Note: the PDK is modified. The flow below ran on IHP SG13G2 with a modified .lib file, in which the cells' delays, pin capacitances and power were randomly rescaled. The results are therefore not those of the original IHP SG13G2. The other PDK files (.lef, .gds, wire RC) are unchanged.

## src/rtl/alu_mul_sequencer.sv

```systemverilog
// Shift-and-add multiplier controller: produces the low 32 bits of an unsigned
// 32x32 product by stepping an external combinational ALU through ADD/LSL/LSR.
module alu_mul_sequencer (
    input  logic        Clock,
    input  logic        Reset,
    input  logic        Start,
    input  logic [31:0] MulA,
    input  logic [31:0] MulB,
    output logic        Busy,
    output logic        Done,
    output logic [31:0] Result,
    output logic        AddCarry,
    output logic [31:0] ALU_A,
    output logic [31:0] ALU_B,
    output logic [4:0]  ALU_FunSel,
    output logic        ALU_WF,
    input  logic [31:0] ALUOut,
    input  logic [3:0]  ALUFlags
);

    localparam logic [4:0] FS_IDLE = 5'b10000;
    localparam logic [4:0] FS_ADD  = 5'b10100;
    localparam logic [4:0] FS_LSL  = 5'b11011;
    localparam logic [4:0] FS_LSR  = 5'b11100;

    typedef enum logic [2:0] {S_IDLE, S_ADD, S_SHL, S_SHR, S_DONE} state_t;

    state_t      state_q, state_d;
    logic [31:0] m_q, m_d;
    logic [31:0] q_q, q_d;
    logic [31:0] p_q, p_d;
    logic [5:0]  cnt_q, cnt_d;
    logic        carry_acc_q, carry_acc_d;
    logic [31:0] result_q, result_d;
    logic        add_carry_q, add_carry_d;

    // Only the carry flag matters to this controller.
    logic unused_flags;
    assign unused_flags = ^{ALUFlags[3], ALUFlags[1:0]};

    always_comb begin
        state_d     = state_q;
        m_d         = m_q;
        q_d         = q_q;
        p_d         = p_q;
        cnt_d       = cnt_q;
        carry_acc_d = carry_acc_q;
        result_d    = result_q;
        add_carry_d = add_carry_q;
        ALU_A       = '0;
        ALU_B       = '0;
        ALU_FunSel  = FS_IDLE;
        ALU_WF      = 1'b0;

        unique case (state_q)
            S_IDLE: begin
                if (Start) begin
                    m_d         = MulA;
                    q_d         = MulB;
                    p_d         = '0;
                    cnt_d       = '0;
                    carry_acc_d = 1'b0;
                    if (MulB == '0)
                        state_d = S_DONE;
                    else if (MulB[0])
                        state_d = S_ADD;
                    else
                        state_d = S_SHL;
                end
            end
            S_ADD: begin
                ALU_A       = p_q;
                ALU_B       = m_q;
                ALU_FunSel  = FS_ADD;
                ALU_WF      = 1'b1;
                p_d         = ALUOut;
                carry_acc_d = carry_acc_q | ALUFlags[2];
                state_d     = S_SHL;
            end
            S_SHL: begin
                ALU_A      = m_q;
                ALU_FunSel = FS_LSL;
                m_d        = ALUOut;
                state_d    = S_SHR;
            end
            S_SHR: begin
                ALU_A      = q_q;
                ALU_FunSel = FS_LSR;
                q_d        = ALUOut;
                cnt_d      = cnt_q + 6'd1;
                // Stop early once the remaining multiplier bits are all zero.
                if (ALUOut == '0 || cnt_q == 6'd31)
                    state_d = S_DONE;
                else if (ALUOut[0])
                    state_d = S_ADD;
                else
                    state_d = S_SHL;
            end
            S_DONE: begin
                result_d    = p_q;
                add_carry_d = carry_acc_q;
                state_d     = S_IDLE;
            end
            default: state_d = S_IDLE;
        endcase
    end

    always_ff @(posedge Clock) begin
        if (Reset) begin
            state_q     <= S_IDLE;
            m_q         <= '0;
            q_q         <= '0;
            p_q         <= '0;
            cnt_q       <= '0;
            carry_acc_q <= 1'b0;
            result_q    <= '0;
            add_carry_q <= 1'b0;
        end else begin
            state_q     <= state_d;
            m_q         <= m_d;
            q_q         <= q_d;
            p_q         <= p_d;
            cnt_q       <= cnt_d;
            carry_acc_q <= carry_acc_d;
            result_q    <= result_d;
            add_carry_q <= add_carry_d;
        end
    end

    assign Busy     = (state_q != S_IDLE);
    assign Done     = (state_q == S_DONE);
    assign Result   = result_q;
    assign AddCarry = add_carry_q;

endmodule

```

## config.mk

```make
export PLATFORM = ihp-sg13g2
export DESIGN_NAME = alu_mul_sequencer
export DESIGN_NICKNAME = d
export VERILOG_FILES = /design/src/rtl/alu_mul_sequencer.sv
export SDC_FILE = /design/constraint.sdc
export NUM_CORES = 1
export LEC_CHECK = 0
export ABC_AREA = 1
export ABC_CLOCK_PERIOD_IN_PS = 1100
export BUFFER_PORTS_ARGS = -buffer_cell sg13g2_buf_2
export CAP_MARGIN = 20
export CORE_MARGIN = 22
export CORE_UTILIZATION = 56
export DETAILED_ROUTE_END_ITERATION = 10
export LIB_FILES = /design/modified/sg13g2_stdcell_typ_1p20V_25C.lib
export PLACE_DENSITY_LB_ADDON = 0.2
export SYNTH_ARGS = -nofsm -noshare
export SYNTH_HDL_FRONTEND = slang
export SYNTH_SLANG_ARGS = --single-unit
```

## constraint.sdc

```tcl
create_clock -name Clock -period 1.1 [get_ports Clock]
set_input_delay 0.055 -clock Clock [delete_from_list [all_inputs] [get_ports Clock]]
set_output_delay 0.055 -clock Clock [all_outputs]
set_load 0.005 [all_outputs]
```

## ihp-sg13g2_excerpts/config.mk

```make
# Some lines of ihp-sg13g2/config.mk
# The design's config.mk overrides what is set with ?=.
export DONT_USE_CELLS += \
sg13g2_lgcp_1 \
sg13g2_sighold \
sg13g2_slgcp_1 \
sg13g2_dfrbp_2
export IO_PLACER_V ?= Metal2
export IO_PLACER_H ?= Metal3
export MIN_ROUTING_LAYER    ?= Metal2
export MAX_ROUTING_LAYER    ?= Metal5
```

## ihp-sg13g2_excerpts/tech.lef

```lef
# Some lines of ihp-sg13g2/lef/sg13g2_tech.lef
LAYER Metal1
  TYPE ROUTING ;
  DIRECTION HORIZONTAL ;
  PITCH 0.42 ;
  WIDTH 0.16 ;
END Metal1
LAYER Metal2
  TYPE ROUTING ;
  DIRECTION VERTICAL ;
  PITCH 0.48 ;
  WIDTH 0.20 ;
END Metal2
LAYER Metal3
  TYPE ROUTING ;
  DIRECTION HORIZONTAL ;
  PITCH 0.42 ;
  WIDTH 0.20 ;
END Metal3
LAYER Metal4
  TYPE ROUTING ;
  DIRECTION VERTICAL ;
  PITCH 0.48 ;
  WIDTH 0.20 ;
END Metal4
LAYER Metal5
  TYPE ROUTING ;
  DIRECTION HORIZONTAL ;
  PITCH 0.42 ;
  WIDTH 0.20 ;
END Metal5
# Some lines of ihp-sg13g2/lef/sg13g2_stdcell.lef
SITE CoreSite
  CLASS CORE ;
  SIZE 0.48 BY 3.78 ;
END CoreSite
```

## ihp-sg13g2_excerpts/setRC.tcl

```tcl
# Some lines of ihp-sg13g2/setRC.tcl
# Resistance in kohm and capacitance in pF, per um of wire. Final timing uses extracted values instead.
set_layer_rc -layer Metal2 -resistance 2.53519E-03 -capacitance 1.69121E-04
set_layer_rc -layer Metal3 -resistance 1.54329E-03 -capacitance 1.82832E-04
set_layer_rc -layer Metal4 -resistance 6.31424E-04 -capacitance 1.66454E-04
set_layer_rc -layer Metal5 -resistance 6.84051E-04 -capacitance 8.57431E-05
set_wire_rc -signal -resistance 2.07259E-03 -capacitance 1.73072E-04
set_wire_rc -clock -resistance 2.48603E-03 -capacitance 1.44812E-04
```

## ihp-sg13g2_excerpts/modified/cells.lib

```liberty
/* modified .lib (not the original values) */
/* An excerpt, not the whole library; the values are the modified ones that the flow read. Cells:
   for some kinds of gate, the type with the most instances after synthesis of the first run. It
   also covers part of the worst setup path after synthesis of the first run. Delay tables are given
   for some arcs of that path, cut to the rows and columns near its slews and loads. The other
   tables are samples, cut to their first index points. Everything else is left out. */
/* /design/modified/sg13g2_stdcell_typ_1p20V_25C.lib (modified) */
library (sg13g2_stdcell_typ_1p20V_25C) {
  delay_model : table_lookup;
  capacitive_load_unit (1,pf);
  leakage_power_unit : "1pW";
  time_unit : "1ns";
  voltage_unit : "1V";
  nom_voltage : 1.2;
  power_lut_template (POWER_7x7ds1) {
    variable_1 : input_transition_time;
    variable_2 : total_output_net_capacitance;
  }
  lu_table_template (TIMING_DELAY_7x7ds1) {
    variable_1 : input_net_transition;
    variable_2 : total_output_net_capacitance;
  }
  power_lut_template (passive_POWER_7x1ds1) {
    variable_1 : input_transition_time;
  }
  cell (sg13g2_a21oi_1) {
    area : 9.072;
    cell_leakage_power : 72.1205;
    pin (Y) {
      direction : "output";
      function : "!((A1*A2)+B1)";
      max_capacitance : 0.3;
      timing () {
        related_pin : "A1";
        timing_sense : negative_unate;
        timing_type : combinational;
        cell_rise (TIMING_DELAY_7x7ds1) {
          index_1 ("0.0186, 0.0966");
          index_2 ("0.001, 0.0234");
          values ( \
            "0.0370591, 0.141175", \
            "0.0573918, 0.166818" \
          );
        }
      }
    }
    pin (A1) {
      direction : "input";
      capacitance : 0.00367698;
    }
    pin (A2) {
      direction : "input";
      capacitance : 0.00372038;
    }
    pin (B1) {
      direction : "input";
      capacitance : 0.00351151;
    }
  }
  cell (sg13g2_and2_1) {
    area : 9.072;
    cell_leakage_power : 85.3182;
    pin (X) {
      direction : "output";
      function : "(A*B)";
      max_capacitance : 0.3;
      timing () {
        related_pin : "A";
        timing_sense : positive_unate;
        timing_type : combinational;
        cell_rise (TIMING_DELAY_7x7ds1) {
          index_1 ("0.0186, 0.0966, 0.174");
          index_2 ("0.001, 0.0234, 0.039");
          values ( \
            "0.0411044, 0.0837508, 0.110847", \
            "0.0610621, 0.104312, 0.131361", \
            "0.0741588, 0.117921, 0.14511" \
          );
        }
      }
    }
    pin (A) {
      direction : "input";
      capacitance : 0.00320363;
    }
    pin (B) {
      direction : "input";
      capacitance : 0.00319551;
    }
  }
  cell (sg13g2_buf_16) {
    area : 45.36;
    pin (X) {
      direction : "output";
      function : "A";
      max_capacitance : 4.8;
      timing () {
        related_pin : "A";
        timing_sense : positive_unate;
        timing_type : combinational;
        cell_fall (TIMING_DELAY_7x7ds1) {
          index_1 ("0.0186, 0.0966");
          index_2 ("0.001, 0.3744, 0.624");
          values ( \
            "0.0542857, 0.111422, 0.142168", \
            "0.086135, 0.144384, 0.175055" \
          );
        }
      }
    }
    pin (A) {
      direction : "input";
      capacitance : 0.0262568;
    }
  }
  cell (sg13g2_buf_2) {
    area : 9.072;
    cell_leakage_power : 121.635;
    pin (X) {
      direction : "output";
      function : "A";
      max_capacitance : 0.6;
    }
    pin (A) {
      direction : "input";
      capacitance : 0.00403366;
    }
  }
  cell (sg13g2_dfrbpq_1) {
    area : 48.9888;
    cell_leakage_power : 326.73;
    pin (Q) {
      direction : "output";
      function : "IQ";
      max_capacitance : 0.3;
      timing () {
        related_pin : "CLK";
        timing_sense : non_unate;
        timing_type : rising_edge;
        cell_rise (TIMING_DELAY_7x7ds1) {
          index_1 ("0.0186, 0.0966");
          index_2 ("0.0234, 0.039");
          values ( \
            "0.212694, 0.254277", \
            "0.249314, 0.291009" \
          );
        }
      }
    }
    pin (CLK) {
      direction : "input";
      capacitance : 0.00318513;
      internal_power () {
        rise_power (passive_POWER_7x1ds1) {
          index_1 ("0.0186, 0.0966, 0.174");
          values ( \
            "0.00894791, 0.00863501, 0.00865639" \
          );
        }
      }
    }
    pin (D) {
      direction : "input";
      capacitance : 0.00163256;
    }
    pin (RESET_B) {
      direction : "input";
      capacitance : 0.00584966;
    }
    ff (IQ,IQN) {
      clear : "RESET_B'";
      clocked_on : "CLK";
      next_state : "D";
    }
  }
  cell (sg13g2_inv_1) {
    area : 5.4432;
    cell_leakage_power : 41.5821;
    pin (Y) {
      direction : "output";
      function : "!(A)";
      max_capacitance : 0.3;
    }
    pin (A) {
      direction : "input";
      capacitance : 0.00358431;
    }
  }
  cell (sg13g2_inv_2) {
    area : 7.2576;
    pin (Y) {
      direction : "output";
      function : "!(A)";
      max_capacitance : 0.6;
      timing () {
        related_pin : "A";
        timing_sense : negative_unate;
        timing_type : combinational;
        cell_fall (TIMING_DELAY_7x7ds1) {
          index_1 ("0.0186, 0.0966, 0.174, 0.3294");
          index_2 ("0.001, 0.0468, 0.078");
          values ( \
            "0.0174758, 0.0723836, 0.107218", \
            "0.0345603, 0.118421, 0.15659", \
            "0.0433918, 0.152702, 0.197568", \
            "0.0544721, 0.203895, 0.261603" \
          );
        }
      }
    }
    pin (A) {
      direction : "input";
      capacitance : 0.0070936;
    }
  }
  cell (sg13g2_nand2_1) {
    area : 7.2576;
    cell_leakage_power : 65.8089;
    pin (Y) {
      direction : "output";
      function : "!(A*B)";
      max_capacitance : 0.3;
      internal_power () {
        related_pin : "B";
        rise_power (POWER_7x7ds1) {
          index_1 ("0.0186, 0.0966");
          index_2 ("0.001, 0.0234, 0.039");
          values ( \
            "0.00136189, 0.00146489, 0.00144766", \
            "0.00125538, 0.00136985, 0.00137348" \
          );
        }
      }
    }
    pin (A) {
      direction : "input";
      capacitance : 0.00372285;
    }
    pin (B) {
      direction : "input";
      capacitance : 0.00384177;
    }
  }
  cell (sg13g2_nand3_1) {
    area : 9.072;
    pin (Y) {
      direction : "output";
      function : "!(A*B*C)";
      max_capacitance : 0.3;
      timing () {
        related_pin : "B";
        timing_sense : negative_unate;
        timing_type : combinational;
        cell_rise (TIMING_DELAY_7x7ds1) {
          index_1 ("0.0186, 0.0966");
          index_2 ("0.001, 0.0234");
          values ( \
            "0.0177223, 0.0558572", \
            "0.0342282, 0.0818538" \
          );
        }
      }
    }
    pin (A) {
      direction : "input";
      capacitance : 0.0037149;
    }
    pin (B) {
      direction : "input";
      capacitance : 0.00388224;
    }
    pin (C) {
      direction : "input";
      capacitance : 0.00384313;
    }
  }
  cell (sg13g2_nor2_1) {
    area : 7.2576;
    cell_leakage_power : 65.5096;
    pin (Y) {
      direction : "output";
      function : "!(A+B)";
      max_capacitance : 0.3;
      internal_power () {
        related_pin : "B";
        rise_power (POWER_7x7ds1) {
          index_1 ("0.0186, 0.0966");
          index_2 ("0.001, 0.0234, 0.039");
          values ( \
            "0.00113793, 0.00135076, 0.00135204", \
            "0.00109543, 0.00122173, 0.00123982" \
          );
        }
      }
    }
    pin (A) {
      direction : "input";
      capacitance : 0.00380085;
    }
    pin (B) {
      direction : "input";
      capacitance : 0.00364882;
    }
  }
  cell (sg13g2_nor3_2) {
    area : 16.3296;
    pin (Y) {
      direction : "output";
      function : "!(A+B+C)";
      max_capacitance : 0.6;
      timing () {
        related_pin : "C";
        timing_sense : negative_unate;
        timing_type : combinational;
        cell_fall (TIMING_DELAY_7x7ds1) {
          index_1 ("0.0186, 0.0966");
          index_2 ("0.001, 0.0468");
          values ( \
            "0.0127112, 0.0435225", \
            "0.0251665, 0.0704474" \
          );
        }
      }
    }
    pin (A) {
      direction : "input";
      capacitance : 0.00719961;
    }
    pin (B) {
      direction : "input";
      capacitance : 0.00718975;
    }
    pin (C) {
      direction : "input";
      capacitance : 0.00696481;
    }
  }
  cell (sg13g2_o21ai_1) {
    area : 9.072;
    cell_leakage_power : 136.771;
    pin (Y) {
      direction : "output";
      function : "!((A1+A2)*B1)";
      max_capacitance : 0.3;
      timing () {
        related_pin : "A1";
        timing_sense : negative_unate;
        timing_type : combinational;
        cell_rise (TIMING_DELAY_7x7ds1) {
          index_1 ("0.0186, 0.0966");
          index_2 ("0.001, 0.0234");
          values ( \
            "0.0447838, 0.14983", \
            "0.0638834, 0.171541" \
          );
        }
      }
    }
    pin (A1) {
      direction : "input";
      capacitance : 0.00505732;
    }
    pin (A2) {
      direction : "input";
      capacitance : 0.0050109;
    }
    pin (B1) {
      direction : "input";
      capacitance : 0.00481445;
    }
  }
  cell (sg13g2_tiehi) {
    area : 7.2576;
    cell_leakage_power : 52.2595;
    pin (L_HI) {
      direction : "output";
      function : "1";
    }
  }
}
```

Results with the modified .lib:
Cells and area after synthesis of the first run, for the excerpt's cell types

Cells by type:

| cell type        | count | total area (um^2) |
|---|---|---|
| nor2_1           | 192   | 1,393.5 |
| nand2_1          | 184   | 1,335.4 |
| dfrbpq_1         | 139   | 6,809.4 |
| o21ai_1          | 100   | 907.2 |
| inv_1            | 72    | 391.9 |
| nor3_2           | 60    | 979.8 |
| a21oi_1          | 38    | 344.7 |
| nand3_1          | 35    | 317.5 |
| and2_1           | 33    | 299.4 |
| buf_2            | 26    | 235.9 |
| buf_16           | 8     | 362.9 |
| inv_2            | 3     | 21.8 |
| tiehi            | 1     | 7.3 |
| other types (13) | 136   | 1,604.5 |
| all cells        | 1,027 | 15,011.1 |

Slew, load and delay along the worst setup path after synthesis of the first run

OpenSTA, ideal clock, no wires.

Path kind: reg-to-reg
Launch clock arrival: 0.0000 ns

Arcs:

| cell type | timing arc | edges      | input transition (ns) | output load (pF) | cell delay (ns) | output arrival (ns) |
|---|---|---|---|---|---|---|
| dfrbpq_1  | CLK->Q     | rise->rise | 0.0000                | 0.0353           | 0.2356          | 0.2356 |
| inv_2     | A->Y       | rise->fall | 0.1447                | 0.0147           | 0.0699          | 0.3056 |
| nand3_1   | B->Y       | fall->rise | 0.0500                | 0.0179           | 0.0561          | 0.3616 |
| inv_4     | A->Y       | rise->fall | 0.0556                | 0.0174           | 0.0365          | 0.3981 |
| nor2_2    | B->Y       | fall->rise | 0.0259                | 0.0267           | 0.0650          | 0.4632 |
| buf_16    | A->X       | rise->rise | 0.0741                | 0.1032           | 0.0888          | 0.5519 |
| inv_16    | A->Y       | rise->fall | 0.0356                | 0.0846           | 0.0369          | 0.5888 |
| buf_16    | A->X       | fall->fall | 0.0266                | 0.0356           | 0.0628          | 0.6517 |
| nor2_1    | B->Y       | fall->rise | 0.0197                | 0.0072           | 0.0420          | 0.6936 |
| nor3_2    | C->Y       | rise->fall | 0.0457                | 0.0016           | 0.0175          | 0.7112 |

Arrival time: 0.7112 ns
Required time: 0.9822 ns
Path slack: 0.2710 ns

Results with the modified .lib:
==> results of run 1 <==
## final timing paths
kind	depth (start not counted)	from	slack [ps]	endpoint
setup / recovery	9	state_q[0]	-60	ALU_A[25]
hold / removal	4	ALUOut[10]	190	p_q[10]
setup reg to reg	12	state_q[0]	-20	m_q[18]
hold reg to reg	2	q_q[24]	260	q_q[24]
## registers in the layout (all words and copies together), names as in the netlist
register	cells
AddCarry	1
Result	32
carry_acc_q	1
cnt_q	6
m_q	32
p_q	32
q_q	32
state_q	3
## critical path, delay by kind of cell (launching register included)
family | cells | cell delay [ps]
buf+inv | 5 | 370
flops | 1 | 190
simple gates | 4 | 170
## power breakdown
part | total [mW] | internal [mW] | switching, mW
logic | 2.50 | 0.863 | 1.64
clock network | 5.01 | 2.62 | 2.39
registers | 6.22 | 5.96 | 0.260
## cell type report
class                   instances  area, µm²
multi-input cells             732       6770
inverters                      80      535.2
repair buffers                466       6154
fillers                       898       3652
tie cells                     140       1016
clock buffers                  60       1584
flip-flops and latches        139       6815
## cell families (layout without fill, tap and decap cells)
logic type	count (synthesis)	after routing	synth area share
flops	139	139	0.4536
compound gates	170	170	0.1065
other cells	1	140	0.0004835
buf+inv	155	606	0.1113
simple gates	562	562	0.3280
## stage by stage
step           hold slack (ps)  setup WS (ps)  std cells  total power, mW    util
3_5_place_dp             221.3          8.125       1417            7.977  0.6687
2_1_floorplan            156.7          271.0       1166            7.496       -
5_1_grt                  148.5         -123.8       1617            14.21  0.8623
3_3_place_gp             222.1          43.51       1417            7.929  0.6687
4_1_cts                  158.5         -69.61       1604            13.35  0.8291
6_report                 190.6         -59.48       1617            13.74  0.8623
## layer usage
metal | track usage | share of wire | wire [µm]
Metal5 | 0 | 0 | 0
Metal4 | 0.007305 | 0.061 | 2620
Metal3 | 0.1850 | 0.41 | 17510
Metal2 | 0.3286 | 0.53 | 22730
## cells in the final DEF (no fill, tap or decap)
master | netlist | final
buf_2 | 26 | 230
nor2_1 | 192 | 186
tiehi | 1 | 140
dfrbpq_1 | 139 | 136
nand2_1 | 184 | 125
o21ai_1 | 100 | 100
dlygate4sd3_1 | 0 | 99
buf_1 | 14 | 83
inv_1 | 72 | 71
nand2_2 | 2 | 61
nor3_2 | 60 | 61
buf_8 | 7 | 60
buf_16 | 8 | 40
nor2_2 | 33 | 39
a21oi_1 | 38 | 38
nand3_1 | 35 | 35
and2_1 | 33 | 32
a22oi_1 | 32 | 32
buf_4 | 20 | 13
nor3_1 | 11 | 10
inv_4 | 3 | 5
nor2b_1 | 5 | 5
nand2b_1 | 4 | 4
dfrbpq_2 | 0 | 3
inv_16 | 2 | 2
and3_1 | 2 | 2
inv_2 | 3 | 1
inv_8 | 0 | 1
and2_2 | 0 | 1
nor4_1 | 1 | 1
dlygate4sd2_1 | 0 | 1
## repair_timing
item	in CTS	in global routing
hold endpoints to repair	101	0
hold buffers	100	0
endpoints found under the setup margin	68	161
pin swaps	27	25
setup buffers	27	15
gates resized for setup	139	110
==> results.sh, run 1 <==
export IMPL_crit_arrival_ps=1100
export IMPL_finClkSkew_ps=14.51
export IMPL_cp_end_kind="output port"
export IMPL_vias_per_cell=5.521
export IMPL_slew_headroom=0.9015
export IMPL_p_per_area_mw_per_mm2=600.6
export IMPL_place_hpwl_um=29060
export IMPL_synthTopCellsByArea="dfrbpq_1 (45%), nor2_1 (9.3%), nand2_1 (8.9%)"
export IMPL_setup_violations=81
export IMPL_drv_slew=0
export IMPL_drv_fanout=1
export IMPL_place_congestion=0.5718
export IMPL_synth_common_cells="nor2_1 (192), nand2_1 (184), dfrbpq_1 (139), o21ai_1 (100), inv_1 (72)"
export IMPL_finalCriticalPeriod_ps=1159
export IMPL_peakVddDrop_v=0.007070
export IMPL_nNetsFinal=1711
export IMPL_place_area_mm2=0.01774
export IMPL_synth_ff_type="dfrbpq_1"
export IMPL_grt_usage=0.1258
export IMPL_grt_pass1_vias=8611
export IMPL_grt_max_degree=17
export IMPL_dieWidth_um=207.7
export IMPL_setup_tns_ps=-2583
export IMPL_synth_top_area_share=0.4536
export IMPL_insertion_delay_ps=380
export IMPL_first_iter_violations=679
export IMPL_dr_pass1_iters=5
export IMPL_min_path_type="in -> reg"
export IMPL_postLayoutCellArea_mm2=0.02287
export IMPL_max_freq_mhz=862.5
export IMPL_synth_most_common_cell="nor2_1"
export IMPL_fin_crit_sh=1.054
export IMPL_synthToLayoutAreaGrowth_pct=52.37
export IMPL_drt_total_wl_um=42860
export IMPL_cts_htree_levels=5
export IMPL_violations="fanout limit, setup timing"
export IMPL_rsz0062_at_grt="true"
export IMPL_synthCells=1027
export IMPL_p_leak_nw=354.8
export IMPL_synth_area_per_cell_um2=14.62
export IMPL_finalHoldViolCount=0
export IMPL_setup_slack_ps=-59.48
export IMPL_seq_area_frac_synth=0.4536
export IMPL_syn_area_mm2=0.01501
export IMPL_antenna_cells=0
export IMPL_clkTransAtPathRegs_ps=20
export IMPL_drc_errors=0
export IMPL_worst_slew_pin_slew_ps=246.9
export IMPL_synth_warning_count=1
export IMPL_status="finished with violations"
export IMPL_num_tap_cells=0
export IMPL_grt_pass1_wl_um=61230
export IMPL_cp_slowest_cell="dfrbpq_2"
export IMPL_crit_type="reg -> out"
export IMPL_grt_antenna_before_repair=0
export IMPL_required_ps=1040
export IMPL_clock_path_buffers=3
export IMPL_yosys_area_top_type="dfrbpq_1"
export IMPL_start_util=0.5659
export IMPL_cts_tree="built"
export IMPL_avgRoutedWirePerCell_um=26.50
export IMPL_overflow=0
export IMPL_cap_violations=0
export IMPL_fp_coreArea_mm2=0.02653
export IMPL_ant_nets=0
export IMPL_cts_buffers=49
export IMPL_root_buffer="buf_8"
export IMPL_cts_sinks=139
export IMPL_die_area_mm2=0.04315
export IMPL_cp_start_kind="flip-flop"
export IMPL_cp_cell_sequence="buf_2, nor2_2, nand2_2, inv_4, buf_16, buf_16, nand2_2, nand3_1, buf_2"
export IMPL_synth_seq_cells=139
export IMPL_fp_row_count=43
export IMPL_path_max_fanout=6
export IMPL_vias=8928
export IMPL_yosysUniqueCellTypes=26
export IMPL_drive_above_1_share=0.3197
export IMPL_critPathMaxStageDelay_ps=190
export IMPL_portBuffers=203
export IMPL_die_h_um=207.7
export IMPL_top_level_ports=208
Power figures use the tool's default switching activity.
==> inputs of run 2 (changes only) <==
--- a/config.mk
+++ b/config.mk
@@ -9,6 +9,7 @@
 export ABC_CLOCK_PERIOD_IN_PS = 1100
 export BUFFER_PORTS_ARGS = -buffer_cell sg13g2_buf_2
 export CAP_MARGIN = 20
+export CORE_ASPECT_RATIO = 1.75
 export CORE_MARGIN = 22
 export CORE_UTILIZATION = 56
 export DETAILED_ROUTE_END_ITERATION = 10
Results with the modified .lib:
==> results.sh, run 2 (synthesis results as in run 1) <==
export IMPL_wl_metal4_um=3860
export IMPL_place_area_mm2=0.01782
export IMPL_final_common_cell="buf_2"
export IMPL_root_buffer="buf_8"
export IMPL_crit_path_frequent_cell="buf_2"
export IMPL_drc_errors=0
export IMPL_overflow=0
export IMPL_cp_cell_sequence="inv_4, nor3_2, buf_2, buf_8, buf_2, nand2_1, nand3_1, buf_2"
export IMPL_setup_slack_ps=-70.39
export IMPL_rsz0062_at_grt="true"
export IMPL_setup_violations=55
export IMPL_worst_slew_pin_slew_ps=227.0
export IMPL_dieWidth_um=167.8
export IMPL_required_ps=1040
export IMPL_grt_pass1_wl_um=64220
export IMPL_start_util=0.5648
export IMPL_finalHoldViolCount=0
export IMPL_crit_type="reg -> out"
export IMPL_place_congestion=0.5891
export IMPL_fp_coreArea_mm2=0.02658
export IMPL_slew_headroom=0.9095
export IMPL_drv_slew=0
export IMPL_clkTransAtPathRegs_ps=20
export IMPL_finClkSkew_ps=8.767
export IMPL_fp_row_count=57
export IMPL_wl_metal2_um=23580
export IMPL_antenna_cells=0
export IMPL_cp_start_kind="flip-flop"
export IMPL_setup_tns_ps=-2493
export IMPL_placed_cells=1414
export IMPL_fin_crit_sh=1.064
export IMPL_max_freq_mhz=854.4
export IMPL_cts_tree="built"
export IMPL_critPathMaxStageDelay_ps=210
export IMPL_power_total_mw=13.65
export IMPL_insertion_delay_ps=370
export IMPL_nNetsFinal=1702
export IMPL_layout_common_cells="buf_2 (232), nor2_1 (192), nand2_1 (155)"
export IMPL_min_path_type="in -> reg"
export IMPL_clock_path_buffers=3
export IMPL_cts_sinks=139
export IMPL_cp_end_kind="output port"
export IMPL_peakVddDrop_v=0.04661
export IMPL_cts_htree_levels=5
export IMPL_finalCriticalPeriod_ps=1170
export IMPL_die_h_um=260.6
export IMPL_drt_total_wl_um=45030
export IMPL_top_level_ports=208
export IMPL_grt_max_degree=17
export IMPL_drive_above_1_share=0.2966
export IMPL_synthToLayoutAreaGrowth_pct=48.98
export IMPL_dr_pass1_iters=5
export IMPL_crit_arrival_ps=1120
export IMPL_cp_slowest_cell="dfrbpq_2"
export IMPL_status="finished with violations"
export IMPL_portBuffers=203
export IMPL_grt_usage=0.1309
export IMPL_vias=9232
export IMPL_p_per_area_mw_per_mm2=610.2
export IMPL_violations="fanout limit, setup timing"
export IMPL_path_max_fanout=8
export IMPL_drv_fanout=1
export IMPL_grt_pass1_vias=8761
export IMPL_wl_metal3_um=17560
export IMPL_fin_cells=1608
export IMPL_avgRoutedWirePerCell_um=28.00
export IMPL_cap_violations=0
export IMPL_num_tap_cells=0
export IMPL_first_iter_violations=644
export IMPL_place_hpwl_um=30200
export IMPL_cts_buffers=49
export IMPL_ant_nets=0
export IMPL_vias_per_cell=5.741
export IMPL_p_leak_nw=377.5
export IMPL_postLayoutCellArea_mm2=0.02237
export IMPL_grt_antenna_before_repair=0
export IMPL_die_area_mm2=0.04372
run 2: final cells by class:
| cell class | count | area, µm² |
|---|---|---|
| clock buffer | 60 | 1584 |
| fill | 905 | 4213 |
| inverter | 80 | 535.2 |
| multi-input combinational | 732 | 6655 |
| sequential | 139 | 6815 |
| tie | 140 | 1016 |
| timing repair buffer | 457 | 5761 |
run 2: layer usage:
| layer | up-vias | global-route usage | share of wire |
|---|---|---|---|
| Metal1 | 4436 | - | - |
| Metal3 | 518 | 0.1824 | 0.39 |
| Metal2 | 4274 | 0.3554 | 0.52 |
| Metal5 | - | 0 | 0.00058 |
| Metal4 | 4 | 0.006354 | 0.086 |
run 2: what timing repair did:
| action | CTS | global route |
|---|---|---|
| pin swaps | 6 | 23 |
| resized for setup | 70 | 87 |
| endpoints found under the setup margin | 76 | 149 |
| setup buffers | 22 | 13 |
| hold buffers | 103 | 0 |
| endpoints found under the hold margin | 101 | 0 |
run 2: final timing paths:
check,startpoint,end,slack [ps],depth (start not counted)
setup / recovery,state_q[0],ALU_A[28],-70,8
hold / removal,ALUOut[23],p_q[23],190,4
hold reg to reg,carry_acc_q,carry_acc_q,260,2
setup reg to reg,state_q[2],q_q[3],20,11
run 2: through the flow:
step	util	setup slack [ps]	hold WS [ps]
CTS	0.8162	-91.91	164.9
global route	0.8415	-150.7	172.2
floorplan	-	271.0	156.7
finish	0.8415	-70.39	190.1
detailed placement	0.6703	-56.37	221.5
global placement	0.6703	4.764	219.6
run 2: power by group:
group	switching (mW)	internal (mW)
sequential	0.253	5.96
clock	2.43	2.62
combinational	1.61	0.767
run 2: worst max-delay path: cells and delay by family, from the launching register on:
family	cells	cell delay, ps
buffers and inverters	5	390
flip-flops	1	210
AND/OR/NAND/NOR	3	150
==> inputs of run 3 (changes only) <==
--- a/config.mk
+++ b/config.mk
@@ -13,8 +13,10 @@
 export CORE_MARGIN = 22
 export CORE_UTILIZATION = 56
 export DETAILED_ROUTE_END_ITERATION = 10
+export GPL_TIMING_DRIVEN = 0
 export LIB_FILES = /design/modified/sg13g2_stdcell_typ_1p20V_25C.lib
 export PLACE_DENSITY_LB_ADDON = 0.2
+export SLEW_MARGIN = 10
 export SYNTH_ARGS = -nofsm -noshare
 export SYNTH_HDL_FRONTEND = slang
 export SYNTH_SLANG_ARGS = --single-unit
==> constraint.sdc (replaced) <==
create_clock -name Clock -period 1.1 [get_ports Clock]
set_input_delay 0.22 -clock Clock [delete_from_list [all_inputs] [get_ports Clock]]
set_output_delay 0.22 -clock Clock [all_outputs]
set_load 0.005 [all_outputs]
Results with the modified .lib:
==> results.sh, run 3 (synthesis results as in run 1) <==
export IMPL_num_tap_cells=0
export IMPL_die_h_um=260.6
export IMPL_p_per_area_mw_per_mm2=642.0
export IMPL_crit_path_frequent_cell="buf_1"
export IMPL_p_switching_mw=4.743
export IMPL_setup_tns_ps=-23270
export IMPL_peakVddDrop_v=0.01430
export IMPL_fin_crit_sh=1.288
export IMPL_cts_sinks=139
export IMPL_critPathMaxStageDelay_ps=190
export IMPL_worst_slew_pin_slew_ps=334.7
export IMPL_crit_arrival_ps=1650
export IMPL_root_buffer="buf_8"
export IMPL_cts_htree_levels=5
export IMPL_violations="fanout limit, setup timing"
export IMPL_place_hpwl_um=36920
export IMPL_fillers=937
export IMPL_internal_power_mw=9.504
export IMPL_cp_cell_sequence="buf_1, nor2_2, buf_1, buf_2, nand3_1, buf_1, buf_1, buf_1, buf_1, buf_1, buf_1, buf_1, buf_1, buf_1, a21oi_1, nor4_1"
export IMPL_path_max_fanout=2
export IMPL_ant_nets=0
export IMPL_fp_coreArea_mm2=0.02658
export IMPL_fp_row_count=57
export IMPL_dieWidth_um=167.8
export IMPL_drv_fanout=1
export IMPL_cts_tree="built"
export IMPL_crit_type="reg -> reg"
export IMPL_setup_slack_ps=-316.9
export IMPL_insertion_delay_ps=380
export IMPL_hold_slack_ps=22.05
export IMPL_post_place_ws_ps=-586.4
export IMPL_final_common_cell="buf_2"
export IMPL_nNetsFinal=1644
export IMPL_p_leak_nw=390.2
export IMPL_grt_pass1_wl_um=73900
export IMPL_place_area_mm2=0.01835
export IMPL_pwr_share_seq=0.437
export IMPL_placed_cells=1437
export IMPL_layout_common_cells="buf_2 (231), nor2_1 (184), nand2_1 (156)"
export IMPL_place_congestion=0.5991
export IMPL_switching_share=0.3329
export IMPL_drive_above_1_share=0.3426
export IMPL_slew_headroom=0.8665
export IMPL_grt_pass1_vias=9095
export IMPL_die_area_mm2=0.04372
export IMPL_combinationalPowerShare=0.200
export IMPL_avgRoutedWirePerCell_um=35.92
export IMPL_setup_violations=140
export IMPL_rsz0062_at_grt="true"
export IMPL_vias_per_cell=6.489
export IMPL_grt_usage=0.1576
export IMPL_synthToLayoutAreaGrowth_pct=47.82
export IMPL_cap_violations=0
export IMPL_first_iter_violations=1172
export IMPL_overflow=0
export IMPL_max_freq_mhz=705.8
export IMPL_status="finished with violations"
export IMPL_clock_path_buffers=3
export IMPL_cts_buffers=49
export IMPL_cp_start_kind="flip-flop"
export IMPL_antenna_cells=0
export IMPL_finalHoldViolCount=0
export IMPL_dr_pass1_iters=5
export IMPL_register_area_mm2=0.006815
export IMPL_fin_cells=1550
export IMPL_finalCriticalPeriod_ps=1417
export IMPL_multi_input_area_mm2=0.006686
export IMPL_portBuffers=202
export IMPL_grt_antenna_before_repair=0
export IMPL_fin_util=0.8349
export IMPL_finClkSkew_ps=15.74
export IMPL_required_ps=1340
export IMPL_start_util=0.5648
export IMPL_cp_end_kind="flip-flop"
export IMPL_drt_total_wl_um=55670
export IMPL_cp_slowest_cell="dfrbpq_2"
export IMPL_drv_slew=0
export IMPL_critPathTopFamily="buffers and inverters"
export IMPL_vias=10058
export IMPL_critPathBufInv=12
export IMPL_clkTransAtPathRegs_ps=30
export IMPL_top_level_ports=208
export IMPL_min_path_type="in -> reg"
export IMPL_postLayoutCellArea_mm2=0.02219
export IMPL_drc_errors=0
export IMPL_power_total_mw=14.25
export IMPL_grt_max_degree=17
export IMPL_clkPwrFrac=0.364
==> run 3: cell types whose count changed in the layout (fill, tap and decap cells not counted), moves of 4 or more <==
cell / change
dlygate4sd3_1: -98
buf_16: +24
buf_4: +21
nor2_1: -8
nor2_2: +8
buf_1: -6
a21oi_1: -4
a21oi_2: +4
==> run 3: path summary, 6_finish.rpt <==
kind                            startpoint  endpoint  slack (ps)  cells past startpoint
worst max-delay path            state_q[0]  cnt_q[3]        -320                     16
worst min-delay path            ALUOut[13]   p_q[13]          20                      3
worst max register to register  state_q[0]  cnt_q[3]        -320                     16
worst min register to register     q_q[12]   q_q[12]         270                      2
==> run 3: layer usage <==
layer / routed length [µm] / GRT usage / up-vias / part of all wire
Metal5: 119 / 0 / - / 0.0021
Metal2: 24870 / 0.4071 / 4702 / 0.45
Metal3: 20710 / 0.2076 / 1020 / 0.37
Metal1: - / - / 4304 / -
Metal4: 9961 / 0.04397 / 32 / 0.18
==> run 3: what timing repair did <==
action,CTS,global route
hold endpoints to repair,1,3
endpoints found under the setup margin,164,186
pin swaps,21,8
cloned,0,0
gates resized for setup,204,54
hold buffers,1,3
setup buffers,45,9
==> run 3: tightest hold or removal path, stage by stage <==
cell and delay (ps):
buf_2 60, a22oi_1 70, nor2_1 20
==> run 3: layout make-up <==
cell class,count,share of cell area
Timing Repair Buffer,325,0.1770
Sequential cell,139,0.3071
Inverter,80,0.02445
Multi-Input combinational cell,732,0.3013
Buffer,74,0.07301
Clock buffer,60,0.07138
Tie cell,140,0.04579
==> run 3: power groups by stage <==
stage	clock network (mW)	logic (mW)	registers [mW]
6_report	5.18	2.84	6.22
4_1_cts	5.03	2.58	6.20
3_3_place_gp	0	1.92	6.21
3_5_place_dp	0	2.09	6.22
2_1_floorplan	0	1.34	6.16
5_1_grt	5.37	3.00	6.24
